$ cat config.mk
export PLATFORM = asap7
export DESIGN_NAME = reg_write_arbiter
export DESIGN_NICKNAME = d
export VERILOG_FILES = /design/src/rtl/reg_write_arbiter_pkg.sv /design/src/rtl/reg_write_arbiter_rr_pick.sv /design/src/rtl/reg_write_arbiter.sv
export SDC_FILE = /design/constraint.sdc
export NUM_CORES = 1
export LEC_CHECK = 0
export ABC_AREA = 1
export BUFFER_PORTS_ARGS = -buffer_cell BUFx2_ASAP7_75t_R
export CELL_PAD_IN_SITES_DETAIL_PLACEMENT = 0
export CELL_PAD_IN_SITES_GLOBAL_PLACEMENT = 1
export CORE_AREA = 1 1 10.8 11
export CORNER = WC
export CTS_BUF_LIST = BUFx4_ASAP7_75t_R BUFx8_ASAP7_75t_R BUFx16f_ASAP7_75t_R
export DETAILED_ROUTE_END_ITERATION = 8
export DIE_AREA = 0 0 11.8 12
export GPL_ROUTABILITY_DRIVEN = 0
export PLACE_DENSITY = 0.84
export SKIP_CTS_REPAIR_TIMING = 1
export SLEW_MARGIN = 30
export SYNTH_ARGS = -nofsm -noshare
export SYNTH_HDL_FRONTEND = slang
export SYNTH_SLANG_ARGS = --single-unit
export TNS_END_PERCENT = 100
$ cat constraint.sdc
# times in ps, capacitances in fF
create_clock -name clk -period 1330 [get_ports clk]
set_clock_uncertainty 15 [all_clocks]
set_input_delay 199.5 -clock clk [delete_from_list [all_inputs] [get_ports clk]]
set_output_delay 199.5 -clock clk [all_outputs]
set_load 1 [all_outputs]
$ cat src/rtl/reg_write_arbiter_pkg.sv
// rtl/reg_write_arbiter_pkg.sv - shared width and FSM encoding for the register write arbiter
package reg_write_arbiter_pkg;

  localparam int DATA_W = 16;

  typedef enum logic {
    ST_IDLE = 1'b0,
    ST_OWN  = 1'b1
  } state_t;

endpackage

$ cat src/rtl/reg_write_arbiter_rr_pick.sv
// rtl/reg_write_arbiter_rr_pick.sv - rotating first-set picker starting at a given index
module reg_write_arbiter_rr_pick #(
  parameter int N  = 4,
  parameter int IW = $clog2(N)
) (
  input  logic [N-1:0]  req,
  input  logic [IW-1:0] start,
  output logic [N-1:0]  pick,
  output logic [IW-1:0] idx,
  output logic          found
);

  always_comb begin
    int j;
    logic [IW-1:0] jj;
    j     = 0;
    jj    = '0;
    pick  = '0;
    idx   = '0;
    found = 1'b0;
    for (int k = 0; k < N; k++) begin
      // start is always a valid index, so one modulo keeps the scan in range
      j  = (int'(start) + k) % N;
      jj = IW'(j);
      if (!found && req[jj]) begin
        found    = 1'b1;
        pick[jj] = 1'b1;
        idx      = jj;
      end
    end
  end

endmodule

$ cat src/rtl/reg_write_arbiter.sv
// rtl/reg_write_arbiter.sv - round-robin owner of the shared 16-bit register write port
module reg_write_arbiter
  import reg_write_arbiter_pkg::*;
#(
  parameter int NUM_REQ  = 4,
  parameter int MAX_HOLD = 2,
  localparam int IW = $clog2(NUM_REQ),
  localparam int HW = $clog2(MAX_HOLD + 1)
) (
  input  logic                      clk,
  input  logic                      rst,
  input  logic [NUM_REQ-1:0]        req,
  input  logic [NUM_REQ*DATA_W-1:0] wdata,
  output logic [NUM_REQ-1:0]        gnt,
  output logic [DATA_W-1:0]         q,
  output logic                      q_wr,
  output logic [IW-1:0]             owner,
  output logic                      busy
);

  state_t              state, state_nxt;
  logic [IW-1:0]       ptr, ptr_nxt, owner_inc, scan_start, pick_idx, win_idx;
  logic [HW-1:0]       hold_cnt, hold_nxt;
  logic [NUM_REQ-1:0]  owner_oh, scan_req, pick;
  logic                pick_found, win, use_pick;

  assign owner_inc  = (owner == IW'(NUM_REQ - 1)) ? '0 : owner + IW'(1);
  assign owner_oh   = NUM_REQ'(1) << owner;
  // During a burst the owner is masked so the scan only finds true contenders
  assign scan_req   = (state == ST_OWN) ? (req & ~owner_oh) : req;
  assign scan_start = (state == ST_OWN) ? owner_inc : ptr;

  reg_write_arbiter_rr_pick #(.N(NUM_REQ), .IW(IW)) u_pick (
    .req   (scan_req),
    .start (scan_start),
    .pick  (pick),
    .idx   (pick_idx),
    .found (pick_found)
  );

  always_ff @(posedge clk) begin
    if (rst) begin
      state    <= ST_IDLE;
      owner    <= '0;
      ptr      <= '0;
      hold_cnt <= '0;
    end else begin
      state    <= state_nxt;
      owner    <= win_idx;
      ptr      <= ptr_nxt;
      hold_cnt <= hold_nxt;
    end
  end

  always_comb begin
    state_nxt = state;
    ptr_nxt   = ptr;
    hold_nxt  = hold_cnt;
    win       = 1'b0;
    use_pick  = 1'b0;
    win_idx   = owner;
    case (state)
      ST_IDLE: begin
        if (pick_found) begin
          win       = 1'b1;
          use_pick  = 1'b1;
          win_idx   = pick_idx;
          hold_nxt  = HW'(1);
          state_nxt = ST_OWN;
        end
      end
      ST_OWN: begin
        if (req[owner] && (hold_cnt < HW'(MAX_HOLD))) begin
          win      = 1'b1;
          hold_nxt = hold_cnt + HW'(1);
        end else if (pick_found) begin
          win      = 1'b1;
          use_pick = 1'b1;
          win_idx  = pick_idx;
          hold_nxt = HW'(1);
        end else if (req[owner]) begin
          // hold expired but nobody else wants the port: start a fresh burst
          win      = 1'b1;
          hold_nxt = HW'(1);
        end else begin
          state_nxt = ST_IDLE;
          ptr_nxt   = owner_inc;
        end
      end
      default: state_nxt = ST_IDLE;
    endcase
  end

  always_comb begin
    gnt = '0;
    if (!rst && win) gnt = use_pick ? pick : owner_oh;
    busy = (state == ST_OWN);
  end

  always_ff @(posedge clk) begin
    if (rst) begin
      q    <= '0;
      q_wr <= 1'b0;
    end else begin
      q_wr <= win;
      if (win) q <= wdata[win_idx*DATA_W +: DATA_W];
    end
  end

endmodule

## Word level (Yosys, flattened, before mapping)

Index checks and enable logic that the tools add are counted.

- Add/subtract/negate cells: 5
- Multiplexer cells: 50
- Shift operators: 2
- Magnitude comparators: 10
- Reductions and logical operators: 15
- Equality and inequality tests: 3
- Bitwise operators: 9

Operators with widths:

| operator | number |
|---|---|
| variable part select 64 x 7 -> 16 bit | 1 |
| 2-to-1 mux 4 bit | 7 |
| 2-to-1 mux 2 bit | 12 |
| 2-to-1 mux 1 bit | 18 |
| less-than comparator 2 x 3 -> 1 bit (second input constant) | 5 |
| OR 4 bit | 3 |
| binary-select mux 1 bit (select 2 bit) | 5 |
| logical AND 1 bit | 9 |
| demux 1 bit (select 2 bit) | 4 |
| >= comparator 2 x 1 -> 1 bit (second input constant) | 4 |
| one-hot mux 2 bit (2 select lines) | 2 |
| adder 2 x 1 -> 2 bit (second input constant) | 3 |
| adder 2 bit (second input constant) | 2 |
| AND 4 bit | 1 |
| zero test 1 bit | 4 |
| != test 4 x 1 -> 1 bit (second input constant) | 1 |
| NOT 1 bit | 4 |
| NOT 4 bit | 1 |
| one-hot mux 1 bit (2 select lines) | 2 |
| AND reduction 4 bit | 1 |
| left shift 1 x 2 -> 4 bit (first input constant) | 1 |
| == test 2 bit (second input constant) | 1 |
| less-than comparator 2 bit (second input constant) | 1 |
| != test 2 bit (second input constant) | 1 |
| AND reduction 2 bit | 1 |

- Register bits after elaboration: 23
- Bits of input ports: 70

## Logic depth before layout (Yosys ltp)

Gate-level depths: netlist of run 1.

- Word-level depth: 21
- Depth in mapped cells: 19

## Modules after synthesis

Synthesis of run 1 repeated with hierarchy kept, for this count alone.

- Cell total of the unflattened synthesis: 364
- Area, all modules: 43.332 µm²

Modules (own cells, without submodules):

| module | sequential area each (µm²) | area each (µm²) | times used | cells an instance |
|---|---|---|---|---|
| reg_write_arbiter | 6.707 | 34.555 | 1 | 288 |
| reg_write_arbiter_rr_pick | 0.000 | 8.777 | 1 | 76 |

## Worst setup path after synthesis of run 1

No wires, ideal clock.

- Path type: input -> output
- Start: in req[3]
- End: out gnt[0]
- Arrival: 610.1 ps
- Required time: 1115.5 ps
- Setup slack: 505.4 ps
- Stages: 11
- Cell sequence: INVx1 -> AOI21x1 -> AND2x2 -> OAI21x1 -> NAND2x2 -> NOR2x1 -> AOI21x1 -> AND3x1 -> NOR2x1 -> OA211x2 -> BUFx2

- Longest elaborated chain between the ends: 19
- Elaborated cells on any way between the ends: 40

RTL lines:

| what | RTL line | source |
|---|---|---|
| start, declared | reg_write_arbiter.sv:12 | `input logic [NUM_REQ-1:0] req,` |
| AND 4 bit | reg_write_arbiter.sv:30 | `assign scan_req = (state == ST_OWN) ? (req & ~owner_oh) : req;` |
| 2-to-1 mux 4 bit | reg_write_arbiter.sv:30 |  |
| binary-select mux 1 bit (select 2 bit) | reg_write_arbiter_rr_pick.sv:25 | `if (!found && req[jj]) begin` |
| 2-to-1 mux 1 bit (not written as such) | reg_write_arbiter_rr_pick.sv:25 |  |
| 2-to-1 mux 1 bit | reg_write_arbiter_rr_pick.sv:25 |  |
| zero test 1 bit | reg_write_arbiter_rr_pick.sv:25 |  |
| logical AND 1 bit | reg_write_arbiter_rr_pick.sv:25 |  |
| 2-to-1 mux 1 bit | reg_write_arbiter_rr_pick.sv:25 |  |
| [... 3 more ...] | n/a |  |
| zero test 1 bit | reg_write_arbiter_rr_pick.sv:25 |  |
| logical AND 1 bit | reg_write_arbiter_rr_pick.sv:25 |  |
| 2-to-1 mux 1 bit | reg_write_arbiter_rr_pick.sv:25 |  |
| 2-to-1 mux 1 bit (on tied branches) | reg_write_arbiter.sv:64, reg_write_arbiter.sv:76 |  |
| 2-to-1 mux 1 bit | reg_write_arbiter.sv:73 | `if (req[owner] && (hold_cnt < HW'(MAX_HOLD))) begin` |
| one-hot mux 1 bit (2 select lines) | reg_write_arbiter.sv:62 | `case (state)` |
| 2-to-1 mux 4 bit / logical AND 1 bit (equally long branches) | reg_write_arbiter.sv:96 | `if (!rst && win) gnt = use_pick ? pick : owner_oh;` |
| 2-to-1 mux 4 bit (*) | reg_write_arbiter.sv:96 |  |
| end, declared | reg_write_arbiter.sv:14 | `output logic [NUM_REQ-1:0] gnt,` |

Every way passes the cells marked *; elsewhere a longest branch is shown, timed or not. The select of a mux whose other input is x is not followed.

==> impl_metrics.tcl, run 1 <==
set metrics [dict create \
    outcome "finished, final reports clean" \
    ys_seq_elements 23 \
    post_drt_wl_per_cell_um 1.80 \
    p_clk_share_pct 3.8 \
    cp.arrival_ps 878 \
    fill_cells 540 \
    start_kind "flip-flop" \
    nets 502 \
    intPower_uw 98.0 \
    p_per_area_mw_per_mm2 4400 \
    syn-instance-count 350 \
    max_cap_viol_count 0 \
    max_stage_delay_ps 159 \
    synth_ff_type "DFFHQNx1" \
    cpMaxStageDelayCell "DFFHQNx1" \
    yosysSeqAreaShare_pct 16.4 \
    die_x_um 11.8 \
    grt_pass1_wl_um 1500 \
    synth-async-reset-ratio_pct 0 \
    grt_use_total_pct 7.93 \
    layout_common_cells "BUFx2 (99), AOI21x1 (61), OAI21x1 (48)" \
    clk_path_buf_depth 2 \
    portBuffers 93 \
    combinationalPowerShare_pct 81.8 \
    rsz0062_at_grt "false" \
    end_kind "output port" \
    drt-initial-drc-count 48 \
    route.detailed.drc 0 \
    firstDrtPassIters 2 \
    drive_gt1_share_pct 31.8 \
    final_area_um2 49.1 \
    grt-ovfl-total 0 \
    cp.required_ps 1116 \
    slew-limit-headroom_pct 42.2 \
    crit_top_cell "NOR2x1" \
    p_seq_share_pct 14.3 \
    ys.warnings.count 1 \
    syn_avg_cell_area_um2 0.117 \
    setup_viol 0 \
    cts_tree "built" \
    rows 36 \
    area_delta_synth_final_pct 19.8 \
    num_antenna_cells 0 \
    maxSlewViolCount 0 \
    cts_root_buf "BUFx4" \
    yosysUniqueCellTypes 32 \
    holdWs_ps 83.9 \
    syn_area_um2 41.0 \
    clock_sinks 23 \
    tightest_slew_ps 185 \
    wl_um 906 \
    fin_crit_ps 1092 \
    place_ws_ps 334 \
    p_leak_nw 504 \
    grt_max_degree 34 \
    crit_fanout 21 \
    fin_ws_ps 238 \
    power_switching_share_pct 54.4 \
    cts_inserted_buffers 3 \
    synth_nets 420 \
    clk_transition_reported_paths_ps 40 \
    grt_pass1_vias 3306 \
    worstPathCellList "INVx8 -> NAND2x1 -> NAND2x2 -> NOR2x1 -> OAI21x1 -> NAND2x2 -> NOR2x1 -> AOI21x1 -> AND3x1 -> BUFx2 -> NOR2x1 -> INVx1 -> AO21x1 -> AOI21x1 -> BUFx2" \
    num_io_pins 94 \
    dp_hpwl_um 754 \
    core-area_um2 95.0 \
    insertion_delay_ps 78 \
    min_period_over_period_pct 82.1 \
    vias_per_cell 6.57 \
    htreeDepth 1 \
    die_h_um 12 \
    vias 3304 \
    antenna_left 0 \
    power_switching_uw 118 \
    hold_viol 0 \
    dieArea_um2 142 \
    finalSetupTns_ps 0 \
    vdd_ir_drop_max_mv 1.45 \
    start_util_pct 43.2 \
    worstSetupPathType "reg -> out" \
    hold_class "reg -> reg" \
    final_common_cell "BUFx2" \
    fmax_ghz 0.916 \
    placed_cell_area_um2 48.5 \
]
[synth_stat cells (4+ instances only)]
cell type  count  area (um^2)
AOI21x1       61         7.12
OAI21x1       48         5.60
NOR2x1        44         3.85
INVx1         33         1.44
NAND3x1       33         5.29
DFFHQNx1      23         6.71
AO21x1        21         1.84
BUFx2         19         1.39
NAND2x1       18         1.57
AND2x2         5        0.437
OA211x2        5        0.583
BUFx3          4        0.350
[stage by stage]
stage	power (mW)	utilization [%]	std cells
CTS	0.217	51.4	501
global placement	0.201	50.3	494
floorplan	0.183	-	350
detailed placement	0.209	51.0	497
finish	0.216	51.7	503
global route	0.227	51.7	503
[state kept, by name (all words and copies together), names as in the netlist]
name	count
ptr	2
hold_cnt	2
q_wr	1
owner	2
q	16
[layer usage]
layer / share of wire, % / track usage (%) / up-vias / wire, um
M7: 0 / 0 / - / 0
M6: 0 / 0 / 0 / 0
M5: 4.3 / 2.28 / 2 / 39
M4: 15 / 4.78 / 41 / 135
M3: 46 / 15.5 / 209 / 420
M2: 34 / 16.3 / 1706 / 311
M1: - / - / 1346 / -
[path summary, 6_finish.rpt]
check                      from                  to  slack, ps  depth (start not counted)
min          q[10]$_SDFFE_PP0P_  q[10]$_SDFFE_PP0P_         84                          2
max reg2reg     q_wr$_SDFF_PP0_   q[3]$_SDFFE_PP0P_        391                         15
max             q_wr$_SDFF_PP0_              gnt[1]        238                         15
min reg2reg  q[10]$_SDFFE_PP0P_  q[10]$_SDFFE_PP0P_         84                          2
[layout make-up]
cell class                 count  area, um^2  share of cell area (%)
multi-input combinational    260        29.7                    60.5
tap                           72        2.10                    4.27
clock inverter                 1      0.0583                   0.119
timing repair buffer         106        8.33                    16.9
inverter                      38        1.90                    3.86
clock buffer                   3       0.306                   0.623
sequential                    23        6.71                    13.6
[cell families after synthesis]
group           count (synthesis)  synth area share [%]
flops                          23                  16.4
compound gates                146                  40.7
buf+inv                        67                  11.1
xor+xnor                        3                  1.17
simple gates                  111                  30.6
[worst max-delay path, delay by kind of cell (launching register included)]
family                 cells  cell delay (ps)
AND/OR/NAND/NOR            7              331
AO/OA/AOI/OAI              4              128
flip-flops                 1              159
buffers and inverters      4              175
[power groups by stage]
| stage | clock network, mW | registers [mW] | logic (mW) |
|---|---|---|---|
| floorplan | 0 | 0.0293 | 0.153 |
| finish | 0.00832 | 0.0309 | 0.177 |
| CTS | 0.00837 | 0.0310 | 0.177 |
| global placement | 0 | 0.0316 | 0.170 |
| global route | 0.00885 | 0.0313 | 0.186 |
| detailed placement | 0 | 0.0317 | 0.177 |
No activity file was read; power rests on OpenSTA's default activity.
==> inputs of run 2 (changes only) <==
--- a/config.mk
+++ b/config.mk
@@ -9,13 +9,13 @@
 export BUFFER_PORTS_ARGS = -buffer_cell BUFx2_ASAP7_75t_R
 export CELL_PAD_IN_SITES_DETAIL_PLACEMENT = 0
 export CELL_PAD_IN_SITES_GLOBAL_PLACEMENT = 1
-export CORE_AREA = 1 1 10.8 11
+export CORE_AREA = 1 1 11.2 11.4
 export CORNER = WC
 export CTS_BUF_LIST = BUFx4_ASAP7_75t_R BUFx8_ASAP7_75t_R BUFx16f_ASAP7_75t_R
 export DETAILED_ROUTE_END_ITERATION = 8
-export DIE_AREA = 0 0 11.8 12
+export DIE_AREA = 0 0 12.2 12.4
 export GPL_ROUTABILITY_DRIVEN = 0
-export PLACE_DENSITY = 0.84
+export PLACE_DENSITY = 0.78
 export SKIP_CTS_REPAIR_TIMING = 1
 export SLEW_MARGIN = 30
 export SYNTH_ARGS = -nofsm -noshare
==> constraint.sdc (replaced) <==
# times in ps, capacitances in fF
create_clock -name clk -period 1100 [get_ports clk]
set_clock_uncertainty 15 [all_clocks]
set_input_delay 165 -clock clk [delete_from_list [all_inputs] [get_ports clk]]
set_output_delay 165 -clock clk [all_outputs]
set_load 1 [all_outputs]
==> impl_metrics.tcl, run 2 (synthesis results as in run 1) <==
set metrics [dict create \
    drt-initial-drc-count 66 \
    p_clk_share_pct 4.1 \
    cts_inserted_buffers 3 \
    dp_hpwl_um 764 \
    place_ws_ps 211 \
    grt_use_total_pct 7.71 \
    rsz0062_at_grt "false" \
    wl_m3_um 444 \
    worstSetupPathType "reg -> out" \
    die_h_um 12.4 \
    fin_crit_ps 966 \
    power_switching_share_pct 55.8 \
    cp.required_ps 920 \
    m2_length_um 337 \
    setup_viol 0 \
    intPower_uw 112 \
    drive_gt1_share_pct 31.3 \
    grt_max_degree 34 \
    ff2ff_path_depth 15 \
    min_path_cells 2 \
    htreeDepth 1 \
    r2r_start "q_wr$_SDFF_PP0_" \
    worstHoldStart "q[9]$_SDFFE_PP0P_" \
    post_drt_wl_per_cell_um 1.86 \
    portBuffers 93 \
    vdd_ir_drop_max_mv 1.69 \
    crit_fanout 12 \
    cpMaxStageDelayCell "DFFHQNx1" \
    p_seq_share_pct 14.7 \
    rr_endpoint "q[15]$_SDFFE_PP0P_" \
    grt_pass1_wl_um 1520 \
    combinationalPowerShare_pct 81.2 \
    num_io_pins 94 \
    m4_wirelength_um 114 \
    power_switching_uw 142 \
    cp.arrival_ps 786 \
    max_stage_delay_ps 161 \
    firstDrtPassIters 3 \
    fin_total_pwr_uw 254 \
    highest_layer "M5" \
    hold_class "reg -> reg" \
    vias 3309 \
    r2r_slack_ps 202 \
    antenna_left 0 \
    regMostFlops "q" \
    cts_root_buf "BUFx4" \
    fmax_ghz 1.04 \
    insertion_delay_ps 78 \
    cts_tree "built" \
    p_per_area_mw_per_mm2 5200 \
    worstPathCellList "INVx8 -> NAND2x1 -> NAND2x2 -> NOR2x1 -> OAI21x1 -> NAND2x2 -> NOR2x1 -> AOI21x1 -> AND3x1 -> NOR2x1 -> INVx1 -> AO21x1 -> AOI21x1 -> BUFx2" \
    start_util_pct 39.4 \
    fin_ws_ps 134 \
    dieArea_um2 151 \
    slew-limit-headroom_pct 41.8 \
    layout_common_cells "BUFx2 (97), AOI21x1 (61), OAI21x1 (48)" \
    clock_sinks 23 \
    outcome "finished, final reports clean" \
    wl_um 936 \
    rows 38 \
    num_antenna_cells 0 \
    hold_viol 0 \
    core-area_um2 104 \
    vias_per_cell 6.57 \
    area_delta_synth_final_pct 19.2 \
    max_cap_viol_count 0 \
    tightest_slew_ps 186 \
    nets 499 \
    worst_hold_path.endpoint "q[9]$_SDFFE_PP0P_" \
    end_kind "output port" \
    clk_transition_reported_paths_ps 41 \
    grt_pass1_vias 3249 \
    min_period_over_period_pct 87.8 \
    clk_path_buf_depth 2 \
    final_common_cell "BUFx2" \
    holdWs_ps 83.6 \
    finalSetupTns_ps 0 \
    die_x_um 12.2 \
    p_leak_nw 500 \
    largest_reg_flops 16 \
    maxSlewViolCount 0 \
    start_kind "flip-flop" \
    crit_top_cell "NOR2x1" \
    grt-ovfl-total 0 \
    route.detailed.drc 0 \
]
-- run 2: cell count changes in the layout (fill, tap and decap cells not counted) --
cell / change
BUFx2: -2
BUFx3: +1
BUFx5: +1
BUFx6f: -3
-- run 2: cell type report --
class                      count  area (um^2)
tap                           76         2.22
fill                         595         55.3
sequential                    23         6.71
timing repair buffer         103         7.95
clock inverter                 1       0.0583
inverter                      38         1.90
clock buffer                   3        0.306
multi-input combinational    260         29.7
-- run 2: power by group through the flow --
stage | clock network (mW) | registers, mW | logic, mW
detailed placement | 0 | 0.0382 | 0.205
finish | 0.0104 | 0.0373 | 0.207
CTS | 0.0105 | 0.0374 | 0.206
global route | 0.0111 | 0.0378 | 0.218
global placement | 0 | 0.0383 | 0.206
floorplan | 0 | 0.0354 | 0.185
-- run 2: per-stage QoR --
stage | utilization (%) | std cells | cell area [um^2]
after global placement | 46.1 | 498 | 48.0
after CTS | 46.4 | 502 | 48.4
final | 46.9 | 504 | 48.9
after global routing | 46.9 | 504 | 48.9
after detailed placement | 46.1 | 498 | 48.0
after floorplan | - | 350 | 41.0
-- run 2: routing by layer --
layer / vias up / global-route usage [%]
M1: 1340 / -
M2: 1735 / 16.4
M3: 191 / 15.4
M4: 43 / 3.66
M5: 0 / 2.19
M6: 0 / 0
M7: - / 0
-- run 2: critical path: cells and delay by family, from the launching register on --
family | cells | cell delay (ps)
AND/OR/NAND/NOR | 7 | 311
flip-flops | 1 | 161
AO/OA/AOI/OAI | 4 | 129
buffers and inverters | 3 | 100
-- run 2: worst max path at each step --
stage | from | to | depth (start not counted)
after floorplan | q_wr$_SDFF_PP0_ | gnt[0] | 14
after global placement | q_wr$_SDFF_PP0_ | q[15]$_SDFFE_PP0P_ | 15
after detailed placement | q_wr$_SDFF_PP0_ | q[15]$_SDFFE_PP0P_ | 15
after CTS | q_wr$_SDFF_PP0_ | gnt[1] | 14
after global routing | q_wr$_SDFF_PP0_ | gnt[1] | 14
final | q_wr$_SDFF_PP0_ | gnt[1] | 14
